## config.mk

```make
export PLATFORM = asap7
export DESIGN_NAME = seg_scan_driver_flat
export DESIGN_NICKNAME = d
export VERILOG_FILES = /design/src/rtl/seg_pkg.sv /design/src/rtl/seg_scan_driver_if.sv /design/src/rtl/seg_scan_driver_prescaler.sv /design/src/rtl/seg_scan_driver.sv /design/src/flat_wrapper.sv
export SDC_FILE = /design/constraint.sdc
export NUM_CORES = 1
export LEC_CHECK = 0
export ABC_AREA = 0
export BUFFER_PORTS_ARGS = -buffer_cell BUFx2_ASAP7_75t_R
export CORE_UTILIZATION = 45
export CORNER = WC
export DETAILED_ROUTE_END_ITERATION = 6
export GPL_ROUTABILITY_DRIVEN = 0
export HOLD_SLACK_MARGIN = 2.0
export PLACE_DENSITY = 0.73
export SYNTH_ARGS = -nofsm -noshare
export SYNTH_HDL_FRONTEND = slang
export SYNTH_SLANG_ARGS = --single-unit
```

## constraint.sdc

```tcl
# times in ps, capacitances in fF
create_clock -name clk -period 630 [get_ports clk]
set_input_delay 189 -clock clk [delete_from_list [all_inputs] [get_ports clk]]
set_output_delay 189 -clock clk [all_outputs]
set_load 5 [all_outputs]
```

## src/rtl/seg_pkg.sv

```systemverilog
// Shared definitions for the 7-segment display blocks: blank code, default
// scan rate and the width helper used to size counters and indices.
package seg_pkg;

    localparam logic [3:0] BLANK_CODE       = 4'hF;
    localparam int         SCAN_DIV_DEFAULT = 50000;

    // Ceiling log2; returns 0 for values of 0 or 1.
    function automatic int clog2(input int value);
        int result;
        int rem;
        result = 0;
        rem    = value - 1;
        for (int i = 0; i < 32; i++) begin
            if (rem > 0) begin
                result = result + 1;
                rem    = rem >> 1;
            end
        end
        return result;
    endfunction

endpackage

```

## src/rtl/seg_scan_driver_if.sv

```systemverilog
// Frame-load and scan-output bundle between a frame source (master) and
// seg_scan_driver (slave).
interface seg_scan_driver_if #(
    parameter int DIGITS = 8
);
    localparam int IDX_W = (DIGITS > 1) ? seg_pkg::clog2(DIGITS) : 1;

    logic [4*DIGITS-1:0] bcd_in;
    logic                load;
    logic [3:0]          bcd_out;
    logic [DIGITS-1:0]   dig_sel;
    logic [IDX_W-1:0]    dig_idx;
    logic                frame_done;
    logic                pending;

    modport master (
        output bcd_in, load,
        input  bcd_out, dig_sel, dig_idx, frame_done, pending
    );

    modport slave (
        input  bcd_in, load,
        output bcd_out, dig_sel, dig_idx, frame_done, pending
    );

endinterface

```

## src/rtl/seg_scan_driver_prescaler.sv

```systemverilog
// Modulo-DIV counter producing the one-cycle digit-slot tick.
module scan_prescaler
    import seg_pkg::*;
#(
    parameter int DIV = SCAN_DIV_DEFAULT
) (
    input  logic clk,
    input  logic rst_n,
    output logic tick
);
    localparam int              CNT_W = clog2(DIV);
    localparam logic [CNT_W-1:0] LAST = CNT_W'(DIV - 1);

    logic [CNT_W-1:0] div_cnt;

    assign tick = (div_cnt == LAST);

    always_ff @(posedge clk) begin
        if (!rst_n) begin
            div_cnt <= '0;
        end else if (tick) begin
            div_cnt <= '0;
        end else begin
            div_cnt <= div_cnt + 1'b1;
        end
    end

endmodule

```

## src/rtl/seg_scan_driver.sv

```systemverilog
// N-digit 7-segment scanner with frame-boundary double buffering.
// Optional leading-zero blanking is enabled with LEADING_ZERO_BLANK_EN.
module seg_scan_driver
    import seg_pkg::*;
#(
    parameter int DIGITS         = 8,
    parameter int SCAN_DIV       = SCAN_DIV_DEFAULT,
    parameter bit SEL_ACTIVE_LOW = 1'b1
) (
    input  logic             clk,
    input  logic             rst_n,
    seg_scan_driver_if.slave bus
);
    localparam int               IDX_W    = (DIGITS > 1) ? clog2(DIGITS) : 1;
    localparam int               FRAME_W  = 4 * DIGITS;
    localparam logic [IDX_W-1:0] LAST_IDX = IDX_W'(DIGITS - 1);

    logic               tick;
    logic               boundary;
    logic [FRAME_W-1:0] shadow, shadow_next;
    logic [FRAME_W-1:0] display, display_next;
    logic [IDX_W-1:0]   idx, idx_next;
    logic               pending, pending_next;
    logic               frame_done;
    logic [3:0]         bcd_out;
    logic [DIGITS-1:0]  dig_sel;

    scan_prescaler #(.DIV(SCAN_DIV)) u_prescaler (
        .clk   (clk),
        .rst_n (rst_n),
        .tick  (tick)
    );

    function automatic logic [3:0] digit_code(input logic [FRAME_W-1:0] frame,
                                              input logic [IDX_W-1:0]   k);
        logic [3:0] code;
        code = frame[4*k +: 4];
`ifdef LEADING_ZERO_BLANK_EN
        begin
            logic upper_zero;
            upper_zero = 1'b1;
            for (int j = 0; j < DIGITS; j++) begin
                if (j >= int'(k) && frame[4*j +: 4] != 4'h0) upper_zero = 1'b0;
            end
            // Digit 0 always shows, so an all-zero frame reads "0".
            if (k != '0 && upper_zero) code = BLANK_CODE;
        end
`endif
        return code;
    endfunction

    function automatic logic [DIGITS-1:0] sel_code(input logic [IDX_W-1:0] k);
        logic [DIGITS-1:0] onehot;
        onehot    = '0;
        onehot[k] = 1'b1;
        return SEL_ACTIVE_LOW ? ~onehot : onehot;
    endfunction

    always_comb begin
        boundary     = tick && (idx == LAST_IDX);
        idx_next     = idx;
        shadow_next  = shadow;
        display_next = display;
        pending_next = pending;
        if (tick) idx_next = boundary ? '0 : idx + 1'b1;
        if (boundary) begin
            // A load landing on the boundary is the newest frame and bypasses the shadow.
            if (bus.load)     display_next = bus.bcd_in;
            else if (pending) display_next = shadow;
            pending_next = 1'b0;
        end else if (bus.load) begin
            shadow_next  = bus.bcd_in;
            pending_next = 1'b1;
        end
    end

    // Outputs are registered from the next-state values so select, code and index move together.
    always_ff @(posedge clk) begin
        if (!rst_n) begin
            idx        <= '0;
            shadow     <= {DIGITS{BLANK_CODE}};
            display    <= {DIGITS{BLANK_CODE}};
            pending    <= 1'b0;
            frame_done <= 1'b0;
            bcd_out    <= BLANK_CODE;
            dig_sel    <= sel_code('0);
        end else begin
            idx        <= idx_next;
            shadow     <= shadow_next;
            display    <= display_next;
            pending    <= pending_next;
            frame_done <= boundary;
            bcd_out    <= digit_code(display_next, idx_next);
            dig_sel    <= sel_code(idx_next);
        end
    end

    assign bus.bcd_out    = bcd_out;
    assign bus.dig_sel    = dig_sel;
    assign bus.dig_idx    = idx;
    assign bus.frame_done = frame_done;
    assign bus.pending    = pending;

endmodule

```

## src/flat_wrapper.sv

```systemverilog
// flat-port wrapper written by rule: the top's interface ports become plain ports
module seg_scan_driver_flat import seg_pkg::*;
#(
    parameter int DIGITS         = 8,
    parameter int SCAN_DIV       = SCAN_DIV_DEFAULT,
    parameter bit SEL_ACTIVE_LOW = 1'b1
)
  (clk, rst_n, bus_bcd_in, bus_load, bus_bcd_out, bus_dig_sel, bus_dig_idx, bus_frame_done, bus_pending);
  seg_scan_driver_if #(.DIGITS(DIGITS)) bus_i ();
  input  logic clk;
  input  logic rst_n;
  input wire logic [$bits(bus_i.bcd_in)-1:0] bus_bcd_in;
  input wire logic [$bits(bus_i.load)-1:0] bus_load;
  output wire logic [$bits(bus_i.bcd_out)-1:0] bus_bcd_out;
  output wire logic [$bits(bus_i.dig_sel)-1:0] bus_dig_sel;
  output wire logic [$bits(bus_i.dig_idx)-1:0] bus_dig_idx;
  output wire logic [$bits(bus_i.frame_done)-1:0] bus_frame_done;
  output wire logic [$bits(bus_i.pending)-1:0] bus_pending;
  assign bus_i.bcd_in = bus_bcd_in;
  assign bus_i.load = bus_load;
  assign bus_bcd_out = bus_i.bcd_out;
  assign bus_dig_sel = bus_i.dig_sel;
  assign bus_dig_idx = bus_i.dig_idx;
  assign bus_frame_done = bus_i.frame_done;
  assign bus_pending = bus_i.pending;
  seg_scan_driver #(.DIGITS(DIGITS), .SCAN_DIV(SCAN_DIV), .SEL_ACTIVE_LOW(SEL_ACTIVE_LOW)) u_core (.clk(clk), .rst_n(rst_n), .bus(bus_i));
endmodule
```

==> run metrics, run 1 <==
Chip Width 14.7 um; Post-Syn Area 72.4 um^2; Arrival @ worst endpoint 706 ps; antenna cell count 0; Overall Power 257 uW; hold_sp u_core.shadow[19]; relative slew slack 34.5%; Final HPWL DP 1120 um; commonest cells in the netlist DFFHQNx1, INVx1, OR3x1; Max-Cap Viols 0; Initial Util 46.1%; Simple-Gate Fraction of Synth Area 25.1%; Max Freq 1.64 GHz; FP Rows 46; residual DRC count 0; Yosys cell types 43; total track usage 8.79%; vias in the first global route 5039; area post-placement 77.7 um^2; largest family of logic cells by synthesized area simple AND/OR/NAND/NOR gates; Pre-antenna DRT Iters 4; synth-to-layout area growth 9.75%; startpoint types flop; clk slew on worst S/H paths 42 ps; share of flip-flops with an asynchronous set or reset 0%; worst r2r src u_core.u_prescaler.div_cnt[3]; clock buffer count from CTS 9; fin crit share 97.0%; fin area 79.5 um^2; top post-synthesis cells by area DFFHQNx1, OR3x1, AO21x1; post-synthesis adder-cell area fraction 0%; ys flop type DFFHQNx1; Die Height 14.7 um; post-synthesis xor/xnor area fraction 1.37%; worst vdd ir 1.36 mV; Mean Syn Cell Area 0.129 um^2; Fin. Hold Viols 0; routed length per instance 2.15 um; Post-CTS Resized 0; critical path class reg -> reg; sequential share of the synthesized area 39.1%; total number of vias 5428; leakage power 957 nW; share of layout cells above drive strength 1 27.3%; Port Buffers 51; Compound-Gate Fraction of Synth Area 24.9%; total wire length 1530 um; Yosys top cell area share 39.1%; 1st-iter DRT viols 122; Synth Warn # 1; slew at the pin closest to its max-slew limit 209 ps; final slew viol count 0; FF+latch count, synth 97; grt ovf 0; CP max FO 14; Setup WS pre-CTS 31.1 ps; register-to-register setup slack 19 ps; M2 WL 568 um; worst hold path stage count 2; CTS Hold Buffers Added 0; largest net degree at the start of global routing 50; fin crit period 611 ps; I/O pin count 52; RSZ-0062 raised after global routing no; status finished, final reports clean; clock sinks 97; CP endpoint kind flop; final core utilization 50.6%; FF-to-FF End u_core.bus.bcd_out[0]; Core Region 157 um^2; CTS H-tree depth 3; Crit path required time 725 ps; CTS tree built; skew final 7.43 ps; Setup Viol. Count Final 0; Post-CTS Repair Setup Buffers 0; worst hold path class reg -> reg; Post-DRT Antenna Nets 0; Fin Setup TNS 0 ps; root buffer cell BUFx4; most common cell in the synthesized netlist DFFHQNx1; Clock Path Buffers 2; leading area contributor after synthesis DFFHQNx1; Worst Slack Setup Final 19.0 ps; PD cells 3240 nW/um^2; first-pass GRT wire length 2440 um; vias per inst 7.62; Post-Syn Nets 597; Syn Inst Count 562; Net count, final 650; worst skew pair latency 97 ps; length of routed M4 wiring 162 um; hold path endpoint u_core.shadow[19]; Die ar. 216 um^2; worst reg-to-reg path cell count 8; DR WL M3 742 um
## how the worst max path moves through the flow
stage / to / slack, ps / cells after the start / from
after floorplan: u_core.bus.bcd_out[1] / 36 / 9 / u_core.u_prescaler.div_cnt[0]
after global placement: u_core.bus.bcd_out[0] / 38 / 8 / u_core.u_prescaler.div_cnt[3]
after detailed placement: u_core.bus.bcd_out[0] / 31 / 8 / u_core.u_prescaler.div_cnt[3]
after CTS: u_core.bus.bcd_out[0] / 25 / 8 / u_core.u_prescaler.div_cnt[3]
after global routing: u_core.bus.bcd_out[2] / 7 / 8 / u_core.u_prescaler.div_cnt[3]
final: u_core.bus.bcd_out[0] / 19 / 8 / u_core.u_prescaler.div_cnt[3]
## where the power goes
group	leakage [nW]	total, mW	switching, mW	internal, mW
Sequential	307	0.147	0.00171	0.145
Clock	30.2	0.0840	0.0480	0.0360
Combinational	620	0.0258	0.0138	0.0114
## flip-flops by register name, indices dropped and copies added (netlist names)
| name | count |
|---|---|
| u_core.display | 32 |
| u_core.shadow | 32 |
| u_core.u_prescaler.div_cnt | 16 |
| u_core.bus.dig_sel | 8 |
| u_core.bus.bcd_out | 4 |
| u_core.bus.dig_idx | 3 |
| u_core.bus.frame_done | 1 |
| u_core.bus.pending | 1 |
## cells by family (layout without fill, tap and decap cells)
logic type	count (synthesis)	in the layout
and+or+nand+nor	192	192
AOI/OAI and AO/OA	150	150
buffers and inverters	117	175
DFF	97	97
xor gates and xnor gates	6	6
## cells in the final DEF, fill, tap and decap left out, drive strengths merged
cell type	netlist	layout
AO21	53	53
OA21	5	5
OR4	7	7
AOI21	1	1
NAND2	40	40
AND2	8	8
AND3	29	29
AND5	3	3
OA22	10	10
AND4	6	6
OR2	15	15
OR3	60	60
AO32	9	9
BUF	40	96
NOR2	8	8
AO22	17	17
AOI22	12	12
AOI221	2	2
DFFHQN	97	97
OAI21	7	7
INV	77	79
AO221	17	17
OA221	1	1
OA33	1	1
AOI211	2	2
XOR2	1	1
OA211	8	8
OAI22	3	3
XNOR2	5	5
OR5	7	7
NAND3	9	9
AO211	2	2
## critical path, cell delays in order (launching register included)
cell,delay (ps)
DFFHQNx1,87
OR4x2,84
OR5x2,97
BUFx2,46
OR4x2,96
AO22x1,55
OA21x2,39
AO32x1,48
OA221x2,56
## per-layer routing
metal	global-route usage (%)	share of wire [%]
M7	0	0
M6	0	0.20
M5	2.73	3.5
M4	2.40	11
M3	17.5	49
M2	20.1	37
## layout make-up
type	instances	area, um^2
repair buffers	82	6.07
well taps	92	2.68
multi-input cells	348	37.2
inverters	77	3.41
flip-flops and latches	97	28.3
clock buffers	14	1.59
fillers	804	77.5
clock inverters	2	0.204
## stage by stage
| stage | hold WS, ps | std cells |
|---|---|---|
| 2_1_floorplan | 91.9 | 562 |
| 3_3_place_gp | 94.8 | 696 |
| 3_5_place_dp | 95.4 | 696 |
| 4_1_cts | 95.6 | 712 |
| 5_1_grt | 101 | 712 |
| 6_report | 96.6 | 712 |
Note: power is estimated with default switching activity, not from simulation.
==> inputs of run 2 (changes only) <==
--- a/config.mk
+++ b/config.mk
@@ -12,7 +12,8 @@
 export DETAILED_ROUTE_END_ITERATION = 6
 export GPL_ROUTABILITY_DRIVEN = 0
 export HOLD_SLACK_MARGIN = 2.0
-export PLACE_DENSITY = 0.73
+export PLACE_DENSITY = 0.75
+export REMOVE_ABC_BUFFERS = 1
 export SYNTH_ARGS = -nofsm -noshare
 export SYNTH_HDL_FRONTEND = slang
 export SYNTH_SLANG_ARGS = --single-unit
==> constraint.sdc (replaced) <==
# times in ps, capacitances in fF
create_clock -name clk -period 519 [get_ports clk]
set_input_delay 155.7 -clock clk [delete_from_list [all_inputs] [get_ports clk]]
set_output_delay 155.7 -clock clk [all_outputs]
set_load 5 [all_outputs]
==> run 2 against run 1 <==
Non-clock buffer count is 72 higher. Sequential power is 22% higher. Count of clock-buffer cells in the layout shrank 1. Setup slack got worse by 78 ps. Routed wire length increased by 6.6%. The flow now finishes with violations (setup timing). Global-route usage rose by 0.47 points. Highest routed layer is now M5. Critical endpoint is now u_core.bus.bcd_out[3]. First-iteration DRC count grew 26%.
==> run metrics, run 2 (same netlist as run 1, synthesis figures left out) <==
M2 WL 580 um (+2.1%); CTS H-tree depth 3 (unchanged); root buffer cell BUFx4; Post-DRT Antenna Nets 0 (unchanged); leakage power 1140 nW (+19%); Clock Path Buffers 2 (unchanged); placed insts 755 (+8.5%); CTS tree built; vias in the first global route 5344 (+6.1%); failing checks setup timing; worst reg-to-reg path cell count 8 (unchanged); CTS Hold Buffers Added 0 (unchanged); worst r2r src u_core.u_prescaler.div_cnt[0]; Die Height 14.7 um (unchanged); Port Buffers 51 (unchanged); commonest non-fill, non-tap cells in the layout BUFx2, DFFHQNx1, INVx1; Die ar. 216 um^2 (unchanged); FP Rows 46 (unchanged); critical path class reg -> reg; Initial Util 46.1% (unchanged); DR WL M3 848 um (+14%); Overall Power 317 uW (+23%); residual DRC count 0 (unchanged); final slew viol count 0 (unchanged); status finished, violations left; grt ovf 0 (unchanged); PD cells 3650 nW/um^2 (+13%); Max-Cap Viols 0 (unchanged); first-pass GRT wire length 2560 um (+4.9%); startpoint types flop; share of layout cells above drive strength 1 36.7% (+9.4 points); Max Used Layer M5; Worst Slack Setup Final -58.5 ps (-77.5 ps); clock buffer count from CTS 9 (unchanged); register-to-register setup slack -59 ps (-78 ps); vias per inst 7.26 (-4.7%); Core Region 157 um^2 (unchanged); synth-to-layout area growth 19.9%; total track usage 9.26% (+0.47 points); CP max FO 8 (-6); total number of vias 5695 (+4.9%); worst hold path stage count 3 (+1); Setup Viol. Count Final 28 (+28); Final HPWL DP 1190 um (+5.8%); Fin. Hold Viols 0 (unchanged); total wire length 1630 um (+6.6%); Top Registers u_core.display: 32 flops, u_core.shadow: 32 flops, u_core.u_prescaler.div_cnt: 16 flops; hold path endpoint u_core.display[21]; slew at the pin closest to its max-slew limit 203 ps (-6.09 ps); Pre-antenna DRT Iters 4 (unchanged); clk slew on worst S/H paths 42 ps (about the same); FF-to-FF End u_core.bus.bcd_out[3]; 1st-iter DRT viols 154 (+26%); fin crit share 111% (+14 points); Arrival @ worst endpoint 672 ps (-34 ps); commonest non-fill, non-tap cell in the layout BUFx2; relative slew slack 36.4% (+1.9 points); clock sinks 97 (unchanged); worst vdd ir 1.37 mV (+0.20%); Chip Width 14.7 um (unchanged); skew final 6.63 ps (-0.803 ps); worst hold path class in -> reg; fin crit period 578 ps (-33.5 ps); routed length per instance 2.08 um (-3.2%); largest net degree at the start of global routing 50 (unchanged); hold_sp bus_bcd_in[21]; RSZ-0062 raised after global routing yes; Net count, final 722 (+11%); hold_ws 94.6 ps (-1.92 ps); antenna cell count 0 (unchanged); Post-Layout Cell Count 784 (+10%); length of routed M4 wiring 153 um (-5.6%); Crit path required time 614 ps (-111 ps); Max Freq 1.73 GHz (+5.8%); I/O pin count 52 (unchanged); worst skew pair latency 98 ps (about the same); CP endpoint kind flop
[run 2: cell types whose count changed in the layout (fill, tap and decap cells not counted), moves of 2 or more]
cell | previous run | this run
BUFx2 | 78 | 117
BUFx6f | 0 | 17
BUFx3 | 3 | 19
NAND2x1 | 39 | 29
NAND2x2 | 1 | 11
BUFx4f | 4 | 1
INVx3 | 0 | 2
[run 2: repair_timing]
item / in CTS / in global routing
setup endpoints to repair: 36 / 38
setup buffers: 4 / 10
gates resized for setup: 6 / 27
cloned: 0 / 2
pin swaps: 10 / 8
[run 2: worst max path at each step]
stage,start,to,slack [ps],cells past startpoint
after floorplan,u_core.u_prescaler.div_cnt[0],u_core.bus.bcd_out[0],-178,7
after detailed placement,u_core.u_prescaler.div_cnt[2],u_core.bus.bcd_out[3],-56,8
after global placement,u_core.u_prescaler.div_cnt[3],u_core.bus.bcd_out[3],-49,8
after global routing,u_core.u_prescaler.div_cnt[1],u_core.bus.bcd_out[0],-61,8
after CTS,u_core.u_prescaler.div_cnt[0],u_core.bus.bcd_out[0],-54,8
final,u_core.u_prescaler.div_cnt[0],u_core.bus.bcd_out[3],-59,8
[run 2: critical path, stage by stage, from the launching register on]
cell and delay (ps):
DFFHQNx1 88, OR4x2 75, OR5x2 91, OR3x2 66, XNOR2x1 68, BUFx6f 54, OAI21x1 18, OA211x2 53
OA33x2 61
[run 2: area by class of cell]
class                   count  area [um^2]
fillers                   807         70.1
multi-input cells         348         37.8
flip-flops and latches     97         28.3
repair buffers            154         12.8
inverters                  77         3.43
well taps                  92         2.68
clock buffers              13         1.52
clock inverters             3        0.248
[run 2: metal layers]
layer | GRT usage [%] | up-vias
M6 | 0 | 0
M1 | - | 2237
M3 | 19.8 | 368
M5 | 2.64 | 0
M2 | 19.9 | 3047
M4 | 2.29 | 43
M7 | 0 | -
[run 2: per-stage QoR]
step	setup TNS [ps]	util, %	cell area, um^2	setup WS (ps)
2_1_floorplan	-5826	-	68.9	-178
3_3_place_gp	-220	52.9	83.0	-49.3
3_5_place_dp	-380	52.9	83.0	-55.8
4_1_cts	-315	54.2	85.1	-53.6
5_1_grt	-1148	55.3	86.8	-61.3
6_report	-841	55.3	86.8	-58.5
[run 2: power breakdown]
| part | switching, mW | total, mW | internal, mW |
|---|---|---|---|
| Clock | 0.0589 | 0.103 | 0.0436 |
| Sequential | 0.00229 | 0.179 | 0.176 |
| Combinational | 0.0180 | 0.0356 | 0.0168 |
==> inputs of run 3 (changes only) <==
--- a/config.mk
+++ b/config.mk
@@ -9,11 +9,11 @@
 export BUFFER_PORTS_ARGS = -buffer_cell BUFx2_ASAP7_75t_R
 export CORE_UTILIZATION = 45
 export CORNER = WC
+export CTS_CLUSTER_SIZE = 40
 export DETAILED_ROUTE_END_ITERATION = 6
 export GPL_ROUTABILITY_DRIVEN = 0
 export HOLD_SLACK_MARGIN = 2.0
 export PLACE_DENSITY = 0.75
-export REMOVE_ABC_BUFFERS = 1
 export SYNTH_ARGS = -nofsm -noshare
 export SYNTH_HDL_FRONTEND = slang
 export SYNTH_SLANG_ARGS = --single-unit
==> run 3 against run 2 <==
The run still ends with setup timing unresolved. Hold slack improved by 3.2 ps. Routed wire length decreased by 3.0%. Count of clock-buffer cells in the layout increased by 2. Sequential power about the same. Via count decreased by 0.70%. Non-clock buffer count decreased by 3. Clock power about the same. Die area unchanged. Final cell count decreased by 0.38%.
==> run metrics, run 3 (same netlist as run 1, synthesis figures left out) <==
final core utilization 54.8% (-0.51 points); skew final 8.30 ps (+1.66 ps); worst hold path stage count 3 (unchanged); synth-to-layout area growth 18.8%; Comb pwr share 10.9% (-0.3 points); Pint 237 uW (about the same); total track usage 9.12% (-0.14 points); Top Registers u_core.display: 32 flops, u_core.shadow: 32 flops, u_core.u_prescaler.div_cnt: 16 flops; Net count, final 719 (-0.42%); critical path class reg -> reg; PD cells 3630 nW/um^2 (-0.52%); largest net degree at the start of global routing 50 (unchanged); total number of vias 5655 (-0.70%); worst r2r src u_core.u_prescaler.div_cnt[2]; Core Region 157 um^2 (unchanged); CP endpoint kind flop; startpoint types flop; routed length per instance 2.02 um (-2.6%); Sw Share 23.8% (-1.1 points); FP Rows 46 (unchanged); CP max FO 7 (-1); Setup Viol. Count Final 21 (-25%); hold_ws 97.8 ps (+3.19 ps); Fin Setup TNS -352 ps (+489 ps); 1st-iter DRT viols 129 (-16%); slew at the pin closest to its max-slew limit 185 ps (-18.1 ps); Slowest-stage cell, CP DFFHQNx1; FF-to-FF End u_core.bus.bcd_out[1]; Reg power frac 57.2% (+0.8 points); total wire length 1580 um (-3.0%); failing checks setup timing; grt ovf 0 (unchanged); hold_sp bus_bcd_in[10]; Arrival @ worst endpoint 667 ps (-5 ps); fin crit period 573 ps (-4.31 ps); status finished, violations left; clock sinks 97 (unchanged); Crit path required time 613 ps (about the same); CTS tree built; worst hold path class in -> reg; Max-Cap Viols 0 (unchanged); Final HPWL DP 1190 um (+0.49%); share of layout cells above drive strength 1 35.6% (-1.1 points); I/O pin count 52 (unchanged); residual DRC count 0 (unchanged); leakage power 1140 nW (-0.51%); Max Freq 1.74 GHz (+0.75%); Worst Slack Setup Final -54.2 ps (+4.31 ps); RSZ-0062 raised after global routing yes; Crit path max-delay family simple AND/OR/NAND/NOR gates; Die ar. 216 um^2 (unchanged); commonest non-fill, non-tap cells in the layout BUFx2, DFFHQNx1, INVx1; crit path cell chain OR4x2 > OR5x2 > BUFx6f > OR4x2 > BUFx3 > AO221x2 > AO32x1 > OA211x2; Clock power frac 32.0% (-0.3 points); antenna cell count 0 (unchanged); worst skew pair latency 98 ps (about the same); Setup WS pre-CTS -57.7 ps (-1.90 ps); CP Depth 8 (unchanged); first-pass GRT wire length 2510 um (-1.8%); relative slew slack 42.1% (+5.6 points); vias per inst 7.24 (-0.32%); final slew viol count 0 (unchanged); worst reg-to-reg path cell count 8 (unchanged); clock buffer count from CTS 9 (unchanged); CTS H-tree depth 3 (unchanged); Buf/Inv on CP 2 (+1); Fin. Hold Viols 0 (unchanged); CTS Hold Buffers Added 0 (unchanged); root buffer cell BUFx4; NetSw 74.5 uW (-6.0%); vias in the first global route 5333 (-0.21%); Port Buffers 51 (unchanged); Chip Width 14.7 um (unchanged); register-to-register setup slack -54 ps (+4 ps); worst vdd ir 1.19 mV (-13%); Clock Path Buffers 2 (unchanged); Critical Path Most Common Cell OR4x2; Post-DRT Antenna Nets 0 (unchanged); fin crit share 110% (-0.83 points); hold path endpoint u_core.display[10]; Die Height 14.7 um (unchanged); commonest non-fill, non-tap cell in the layout BUFx2; Initial Util 46.1% (unchanged); CP max stage delay 89 ps (-2 ps); clk slew on worst S/H paths 41 ps (about the same); Pre-antenna DRT Iters 6 (+2)
==> run 3: cell types whose count changed in the layout (fill, tap and decap cells not counted), sizes merged <==
| cell | change |
|---|---|
| INV | -2 |
| BUF | -1 |
==> run 3: metrics by stage <==
stage	instance area, um^2	power, mW	std cells
after global routing	86.0	0.320	781
after floorplan	72.8	0.210	562
after detailed placement	82.7	0.219	753
final	86.0	0.313	781
after CTS	85.5	0.313	776
after global placement	82.7	0.219	753
==> run 3: power by group through the flow <==
stage	registers, mW	clock network [mW]	logic [mW]
finish	0.179	0.0999	0.0340
global route	0.179	0.106	0.0356
CTS	0.179	0.101	0.0339
detailed placement	0.186	0	0.0333
global placement	0.186	0	0.0328
floorplan	0.186	0	0.0238
==> run 3: per-layer routing <==
metal	wire length [um]	up-vias	share of wire [%]	track usage (%)
M7	0	-	0	0
M6	0	0	0	0
M5	57	2	3.6	2.97
M4	170	48	11	2.23
M3	774	375	49	18.5
M2	578	2998	37	20.5
M1	-	2232	-	-
==> run 3: what timing repair did <==
item,in CTS,in global routing
setup endpoints to repair,30,37
resized for setup,16,10
setup buffers,8,7
gates cloned,0,0
pin swaps,14,19
==> run 3: how the worst max path moves through the flow <==
| stage | startpoint | to | slack [ps] |
|---|---|---|---|
| finish | u_core.u_prescaler.div_cnt[2] | u_core.bus.bcd_out[1] | -54 |
| global route | u_core.u_prescaler.div_cnt[2] | u_core.bus.bcd_out[1] | -61 |
| CTS | u_core.u_prescaler.div_cnt[3] | u_core.bus.bcd_out[1] | -49 |
| detailed placement | u_core.u_prescaler.div_cnt[2] | u_core.bus.bcd_out[3] | -58 |
| global placement | u_core.u_prescaler.div_cnt[3] | u_core.bus.bcd_out[3] | -46 |
| floorplan | u_core.u_prescaler.div_cnt[0] | u_core.bus.bcd_out[1] | -63 |
==> run 3: cell type report <==
class / count / area (um^2)
clock buffers: 15 / 1.66
inverters: 77 / 3.46
fillers: 781 / 70.9
multi-input cells: 348 / 37.3
repair buffers: 151 / 12.5
well taps: 92 / 2.68
clock inverters: 1 / 0.0729
flip-flops and latches: 97 / 28.3
==> run 3: worst register-to-register path, delay by kind of cell, from the launching register on <==
family	cells	stage delay [ps]
flops	1	89
buf+inv	2	77
compound gates	3	158
simple gates	3	247
